File: src/rtl/irq_controller.sv
// Masked fixed-priority interrupt controller feeding the ID-stage IRQ input.
// Define IRQ_EDGE_EN for edge-latched PENDING (W1C); default is level mode.
module irq_controller #(
  parameter int NUM_SRC = 4,
  parameter int ID_W    = 2
) (
  input  logic               clk,
  input  logic               reset,
  input  logic [NUM_SRC-1:0] irq_src,
  input  logic               supervised,
  input  logic               irq_taken,
  output logic               irq,
  output logic [ID_W-1:0]    irq_id,
  input  logic               reg_we,
  input  logic [1:0]         reg_addr,
  input  logic [31:0]        reg_wdata,
  output logic [31:0]        reg_rdata
);

  typedef enum logic [1:0] {
    IDLE    = 2'd0,
    REQ     = 2'd1,
    SERVICE = 2'd2
  } state_t;

  state_t state, state_nx;

  logic [NUM_SRC-1:0] src_q;
  logic [NUM_SRC-1:0] mask;
  logic [NUM_SRC-1:0] pending;
  logic [NUM_SRC-1:0] eligible;
  logic [ID_W-1:0]    winner;
  logic               any;
  logic               en;
  logic               sup_q;
  logic               in_service;
  logic               unused_wdata;

  assign unused_wdata = ^reg_wdata;

  always_ff @(posedge clk) begin
    if (reset) begin
      src_q <= '0;
      sup_q <= 1'b0;
    end else begin
      src_q <= irq_src;
      sup_q <= supervised;
    end
  end

  always_ff @(posedge clk) begin
    if (reset) begin
      mask <= '0;
      en   <= 1'b0;
    end else if (reg_we) begin
      if (reg_addr == 2'd0) mask <= reg_wdata[NUM_SRC-1:0];
      if (reg_addr == 2'd3) en   <= reg_wdata[0];
    end
  end

`ifdef IRQ_EDGE_EN
  logic [NUM_SRC-1:0] src_d;
  logic [NUM_SRC-1:0] pend_q;
  logic [NUM_SRC-1:0] rise;
  logic [NUM_SRC-1:0] clr;

  always_comb begin
    rise = src_q & ~src_d;
    clr  = '0;
    if (reg_we && reg_addr == 2'd1)
      clr = reg_wdata[NUM_SRC-1:0];
    if (irq_taken && state == REQ)
      clr = clr | (NUM_SRC'(1) << irq_id);
  end

  // A new edge outranks a same-cycle clear so no event is lost.
  always_ff @(posedge clk) begin
    if (reset) begin
      src_d  <= '0;
      pend_q <= '0;
    end else begin
      src_d  <= src_q;
      pend_q <= (pend_q & ~clr) | rise;
    end
  end

  assign pending = pend_q;
`else
  assign pending = src_q;
`endif

  assign eligible = pending & mask & {NUM_SRC{en}};
  assign any      = |eligible;

  always_comb begin
    winner = '0;
    for (int i = NUM_SRC - 1; i >= 0; i--)
      if (eligible[i]) winner = ID_W'(i);
  end

  always_ff @(posedge clk) begin
    if (reset) state <= IDLE;
    else       state <= state_nx;
  end

  always_comb begin
    state_nx = state;
    unique case (state)
      IDLE:    if (any && !supervised) state_nx = REQ;
      REQ:     if (irq_taken) state_nx = SERVICE;
      SERVICE: if (sup_q && !supervised) state_nx = IDLE;
      default: state_nx = IDLE;
    endcase
  end

  always_comb begin
    irq        = (state == REQ);
    in_service = (state == SERVICE);
  end

  always_ff @(posedge clk) begin
    if (reset)
      irq_id <= '0;
    else if (state == IDLE && state_nx == REQ)
      irq_id <= winner;
  end

  always_comb begin
    reg_rdata = '0;
    unique case (reg_addr)
      2'd0: reg_rdata = 32'(mask);
      2'd1: reg_rdata = 32'(pending);
      2'd2: begin
        reg_rdata     = 32'(irq_id);
        reg_rdata[31] = in_service;
      end
      2'd3: reg_rdata = {31'b0, en};
      default: reg_rdata = '0;
    endcase
  end

endmodule
File: config.mk
export PLATFORM = ihp-sg13g2
export DESIGN_NAME = irq_controller
export DESIGN_NICKNAME = d
export VERILOG_FILES = /design/src/rtl/irq_controller.sv
export SDC_FILE = /design/constraint.sdc
export NUM_CORES = 1
export LEC_CHECK = 0
export BUFFER_PORTS_ARGS = -buffer_cell sg13g2_buf_2
export CAP_MARGIN = 20
export CORE_AREA = 18 18 81 84
export CTS_BUF_LIST = sg13g2_buf_4
export DETAILED_ROUTE_END_ITERATION = 10
export DIE_AREA = 0 0 99 102
export HOLD_SLACK_MARGIN = 0.15
export PLACE_DENSITY = 0.8
export SLEW_MARGIN = 30
export SYNTH_ARGS = -nofsm -noshare
export SYNTH_HDL_FRONTEND = slang
export SYNTH_SLANG_ARGS = --single-unit
File: constraint.sdc
create_clock -name clk -period 1.01 [get_ports clk]
set_clock_uncertainty 0.1 [all_clocks]
set_input_delay 0.1515 -clock clk [delete_from_list [all_inputs] [get_ports clk]]
set_output_delay 0.1515 -clock clk [all_outputs]
set_load 0.005 [all_outputs]
After elaboration in Yosys (flattened, before gate mapping)
Index checks and enable logic that the tools add are counted.
Storage, ports and cells
  flip-flop bits (word level): 14
  output and inout bits: 35
Operators by class
  eq/ne operators: 6
  multiplexer cells: 9
  bitwise operators: 2
  reduce and logical (&&, ||, !) cells: 9
Operators by type and width (number)
  32-bit one-hot mux with 4 select lines: 1
  2-bit 2-to-1 mux: 7
  4-bit bitwise AND: 2
  2-bit by 1-bit == test with 1-bit output (second input constant): 3
  2-bit == test (second input constant): 3
  2-bit one-hot mux with 3 select lines: 1
  2-bit zero test: 2
  2-bit AND reduction: 2
  4-bit OR reduction: 1
  1-bit logical AND: 3
  1-bit zero test: 1

Logic depth before layout (Yosys ltp)
Gate-level depths: netlist (run 1).
  depth after elaboration: 8
  depth in mapped cells: 4
  depth with buffers taken out: 4

Worst setup path after synthesis (run 1)
Ideal clock, no wire load.
  path type: register to register
  start: register en
  end: register irq_id[0]
  library setup time: 0.118 ns
  arrival time: 0.641 ns
  required time: 0.792 ns
  slack: 0.151 ns
  cell stages (with the launch flop): 5
  path buffers: 0
  cells stage by stage: dfrbpq_1 inv_4 nor4_2 o21ai_1 mux2_1
On the way
  longest elaborated chain between the ends: 7
RTL lines
  from (decl): line 34  | logic en;
  from (signal assigned): line 57  | if (reg_addr == 2'd3) en <= reg_wdata[0];
  4-bit bitwise AND (*): line 92  | assign eligible = pending & mask & {NUM_SRC{en}};
  4-bit OR reduction: line 93  | assign any = |eligible;
  1-bit logical AND: line 109  | IDLE: if (any && !supervised) state_nx = REQ;
  2-bit 2-to-1 mux: line 109
  2-bit one-hot mux with 3 select lines: line 108  | unique case (state)
  2-bit by 1-bit == test with 1-bit output: line 124  | else if (state == IDLE && state_nx == REQ)
  1-bit logical AND: line 124
  to (signal assigned): line 125  | irq_id <= winner;
  to (decl): line 13  | output logic [ID_W-1:0] irq_id,
Mark *: on every way between the ends. The rest lies on a longest branch, timed or not.
A chain may end at the register's enable or synchronous reset.

==> impl_metrics.json, run 1 <==
{
  "status": "complete, no violations",
  "r2r_cells": 4,
  "num_rows": 17,
  "dieArea_um2": 10100,
  "crit_path_end_kind": "register",
  "syn_inst": 105,
  "syn_area_um2": 1520,
  "drtIter0Drc": 51,
  "p_per_area_nw_per_um2": 549,
  "critPathMaxFanout": 5,
  "hold_slack_ns": 0.0577,
  "ys_seq_elements": 14,
  "antenna_cells": 0,
  "postRouteAntennaNets": 0,
  "crit_family": "buffers and inverters",
  "fmax_mhz": 1030,
  "cts_made_buffers": 3,
  "period_share_pct": 96.6,
  "area_growth_pct": 32.3,
  "clkSinkCount": 14,
  "max_cap_viol_count": 0,
  "r2r_slack_ns": 0.10,
  "grt_max_degree": 9,
  "grt_usage_pct": 4.42,
  "hold_end": "sup_q",
  "vias": 696,
  "dp_slack_ns": 0.0619,
  "drt_wl_total_mm": 3.24,
  "power.total_uw": 1110,
  "layout-drive-gt1-share_pct": 20.3,
  "core_area_um2": 4010,
  "crit_start": "reset",
  "drc": 0,
  "dr.max_layer_used": "Metal4",
  "die_x_um": 99,
  "metal2_length_mm": 2.10,
  "drv_fanout": 0,
  "hold_depth": 2,
  "ys_top_cells_by_count": "buf_1, dfrbpq_1, nor2b_1",
  "max_stage_delay_ns": 0.36,
  "synthTopCellsByArea": "dfrbpq_1, buf_1, nor2b_1",
  "vdd_ir_drop_max_uv": 4320,
  "criticalPathCategory": "input pin to register",
  "seq_area_frac_synth_pct": 45.1,
  "layoutNonFillerInstCount": 153,
  "synth_top_area_share_pct": 45.1,
  "yosysWarnings": 1,
  "yosys.area.top_type": "dfrbpq_1",
  "grt_pass1_vias": 691,
  "final_period_minus_worst_setup_slack_ns": 0.976,
  "num-fill-cells": 245,
  "r2r_start": "mask[3]",
  "cts_tree": "done",
  "cts_setup_buffers": 0,
  "grt_overflow": 0,
  "yosys_most_used_dff": "dfrbpq_1",
  "hold_violations": 0,
  "portBuffers": 22,
  "required_ns": 0.97,
  "gp_congestion": 0.473,
  "cp-start-kind": "input pin",
  "drtPass1Iterations": 4,
  "metal4_length_um": 120,
  "crit_chain": "dlygate4sd3_1, buf_2, nand3b_1, a21oi_1, mux2_1",
  "route.metal3.wl_mm": 1.02,
  "hold_buffers": 10,
  "fin_ws_ns": 0.0344,
  "clk_pin_slew_worst_paths_ns": 0.05,
  "arrival_ns": 0.93,
  "nets": 198,
  "tightest_slew_ns": 0.249,
  "post_drt_wl_per_cell_um": 21.2,
  "synth.avg_cell_area_um2": 14.5,
  "dp_cells": 140,
  "clock_tree.root_cell": "buf_4",
  "synth.most_common_cell": "buf_1",
  "p_leak_uw": 0.134,
  "min_path_type": "input pin to register",
  "r2r-end": "irq_id[0]",
  "cp_num_buf_inv": 2,
  "antenna_found_initial": 0,
  "viasPerCell": 4.55,
  "setup_viol": 0,
  "ioPinCount": 78,
  "crit_slowest_cell": "dlygate4sd3_1",
  "hold_start": "supervised",
  "tap_cells": 0,
  "die_h_um": 102,
  "synth_cell_types": 22,
  "start_util_pct": 38.0,
  "h-tree-depth": 1,
  "slew_headroom_pct": 90.1,
  "clock_path_buffers": 2,
  "grt_pass1_wl_mm": 4.79,
  "drv_slew": 0,
  "dp_hpwl_mm": 2.64,
  "clock_latency_ns": 0.17
}
how the worst max path moves through the flow:
stage,end,cells past startpoint
floorplan,irq_id[0],4
global placement,irq_id[0],4
detailed placement,mask[3],4
CTS,reg_rdata[31],3
global route,reg_rdata[31],3
finish,irq_id[0],5
worst register-to-register path, delay by kind of cell (launching register included):
kind,cells,stage delay (ns)
buffers and inverters,1,0.06
muxes,1,0.19
DFF,1,0.21
AOI/OAI and AO/OA,2,0.24
flip-flops by register name (all words and copies together), names as in the netlist:
name / cells
state: 2
pending: 4
irq_id: 2
mask: 4
sup_q: 1
en: 1
where the power goes:
group	total [µW]	switching (µW)	internal, µW
clock	216	107	110
combinational	119	54.0	64.5
sequential	772	7.19	764
total	1110	168	939
cell usage in the layout, fill, tap and decap left out, drive strengths merged:
| cell | netlist | layout |
|---|---|---|
| inv | 3 | 3 |
| nand2 | 10 | 10 |
| tielo | 1 | 27 |
| nor3 | 1 | 1 |
| nand3b | 2 | 2 |
| nor2b | 12 | 12 |
| and2 | 1 | 1 |
| nand2b | 8 | 8 |
| nor2 | 1 | 1 |
| buf | 30 | 29 |
| dlygate4sd3 | 0 | 10 |
| mux4 | 1 | 1 |
| tiehi | 1 | 14 |
| dfrbpq | 14 | 14 |
| a21oi | 11 | 11 |
| o21ai | 2 | 2 |
| mux2 | 2 | 2 |
| a22oi | 2 | 2 |
| nand3 | 2 | 2 |
| nor4 | 1 | 1 |
layout make-up:
type                       count  area [µm²]  area share, %
inverter                       3        21.8           1.08
tie                           41         298           14.8
multi-input combinational     56         572           28.4
clock buffer                   3        43.5           2.16
timing repair buffer          36         394           19.5
sequential                    14         686           34.1
what timing repair did:
item,in CTS,in global routing
hold endpoints to repair,13,2
setup endpoints to repair,0,2
resized for setup,0,1
cells by family after synthesis:
kind of cell	Yosys count	share of synthesized area, %
simple gates	38	23.1
buf+inv	33	16.7
compound gates	15	9.17
flops	14	45.1
mux	3	5.01
other cells	2	0.954
metrics by stage:
step,setup TNS [ns],util (%),cell area [µm²]
floorplan,0,-,1810
global placement,0,45.0,1800
detailed placement,0,45.0,1800
CTS,0,50.1,2010
global route,-0.0140,50.2,2010
finish,0,50.2,2010
metal layers:
layer	global-route usage (%)	vias to the layer above
Metal1	-	380
Metal2	14.0	297
Metal3	4.72	19
Metal4	0	0
Metal5	0	-
Note: power is estimated with default switching activity, not from simulation.
==> inputs of run 2 (changes only) <==
CTS_BUF_LIST = unset   (was sg13g2_buf_4)
==> impl_metrics.json, run 2 (synthesis results as in run 1) <==
{
  "status": "complete, no violations",
  "vias": 719,
  "num-fill-cells": 243,
  "fmax_mhz": 1030,
  "layout_common_cells": "tielo, buf_2, tiehi",
  "r2r_start": "en",
  "drt_wl_total_mm": 3.39,
  "nets": 201,
  "min_path_type": "input pin to register",
  "period_share_pct": 96.4,
  "portBuffers": 22,
  "hold_depth": 5,
  "die_h_um": 102,
  "hold_end": "mask[1]",
  "crit_path_end_kind": "register",
  "area_growth_pct": 33.5,
  "hold_violations": 0,
  "grt_pass1_wl_mm": 4.82,
  "drv_fanout": 0,
  "max_cap_viol_count": 0,
  "drtPass1Iterations": 4,
  "critPathMaxFanout": 5,
  "tightest_slew_ns": 0.248,
  "final_period_minus_worst_setup_slack_ns": 0.974,
  "crit_family": "buffers and inverters",
  "dieArea_um2": 10100,
  "required_ns": 0.97,
  "postRouteAntennaNets": 0,
  "vdd_ir_drop_max_uv": 3280,
  "clock_tree.root_cell": "buf_2",
  "clkSinkCount": 14,
  "clock_path_buffers": 2,
  "post_drt_wl_per_cell_um": 21.7,
  "final_util_pct": 50.7,
  "cts_tree": "done",
  "start_util_pct": 38.0,
  "grt_usage_pct": 4.50,
  "criticalPathCategory": "input pin to register",
  "r2r-end": "irq_id[0]",
  "path_depth": 5,
  "drtIter0Drc": 65,
  "slew_headroom_pct": 90.1,
  "hold_start": "reg_we",
  "setup_viol": 0,
  "clock_latency_ns": 0.17,
  "cp-start-kind": "input pin",
  "cp_num_buf_inv": 2,
  "p_leak_uw": 0.133,
  "grt_pass1_vias": 688,
  "grt_max_degree": 9,
  "layoutNonFillerInstCount": 156,
  "cts_made_buffers": 3,
  "max_stage_delay_ns": 0.36,
  "ioPinCount": 78,
  "dp_cells": 140,
  "num_rows": 17,
  "grt_overflow": 0,
  "rsz0062_at_grt": "true",
  "die_x_um": 99,
  "arrival_ns": 0.93,
  "h-tree-depth": 1,
  "power.total_uw": 1050,
  "drv_slew": 0,
  "clk_pin_slew_worst_paths_ns": 0.07,
  "tap_cells": 0,
  "core_area_um2": 4010,
  "dp_hpwl_mm": 2.64,
  "crit_chain": "dlygate4sd3_1, buf_2, nand3b_1, a21oi_1, mux2_1",
  "r2r_slack_ns": 0.07,
  "drc": 0,
  "antenna_found_initial": 0,
  "r2r_cells": 4,
  "gp_congestion": 0.473,
  "final_common_cell": "tielo",
  "layout-drive-gt1-share_pct": 21.2,
  "crit_slowest_cell": "dlygate4sd3_1",
  "p_per_area_nw_per_um2": 518,
  "viasPerCell": 4.61,
  "antenna_cells": 0
}
==> run 2: worst max path at each step <==
stage	start	endpoint	slack (ns)
after floorplan	en	irq_id[0]	0.15
after CTS	state[1]	reg_rdata[31]	0.009
after detailed placement	reg_addr[0]	mask[3]	0.06
final	reset	irq_id[0]	0.04
after global placement	en	irq_id[0]	0.08
after global routing	mask[1]	reg_rdata[1]	-0.02
==> run 2: power by group <==
group          internal [µW]  switching [µW]
clock network           59.9             104
registers                759            7.42
logic                   67.0            55.2
total                    886             166
==> run 2: worst register-to-register path, stage by stage (launching register included) <==
cell      delay (ns)
dfrbpq_1        0.25
inv_4           0.04
nor4_2          0.15
o21ai_1         0.13
mux2_1          0.16
==> run 2: layer usage <==
layer	global-route usage (%)	wire length, µm
Metal5	0	0
Metal4	0	135
Metal3	4.83	1040
Metal2	14.2	2210
==> run 2: layout make-up <==
cell class	count	area, µm²	share of cell area, %
Clock buffer	3	27.2	1.34
Timing Repair Buffer	39	425	20.9
Multi-Input combinational cell	56	572	28.1
Tie cell	41	298	14.6
Sequential cell	14	689	33.9
Inverter	3	21.8	1.07
==> run 2: what timing repair did <==
| action | in CTS | in global routing |
|---|---|---|
| setup endpoints to repair | 0 | 4 |
| hold buffers | 10 | 1 |
| gates resized for setup | 0 | 3 |
| endpoints found under the hold margin | 13 | 1 |
| setup buffers | 0 | 2 |
==> run 2: metrics by stage <==
stage / worst slack [ns] / hold WS [ns] / instance area (µm²) / setup TNS [ns]
2_1_floorplan: 0.151 / 0.104 / 1810 / 0
3_3_place_gp: 0.0827 / 0.194 / 1800 / 0
3_5_place_dp: 0.0619 / 0.195 / 1800 / 0
4_1_cts: 0.00863 / 0.0332 / 1990 / 0
5_1_grt: -0.0243 / 0.177 / 2030 / -0.0371
6_report: 0.0359 / 0.178 / 2030 / 0
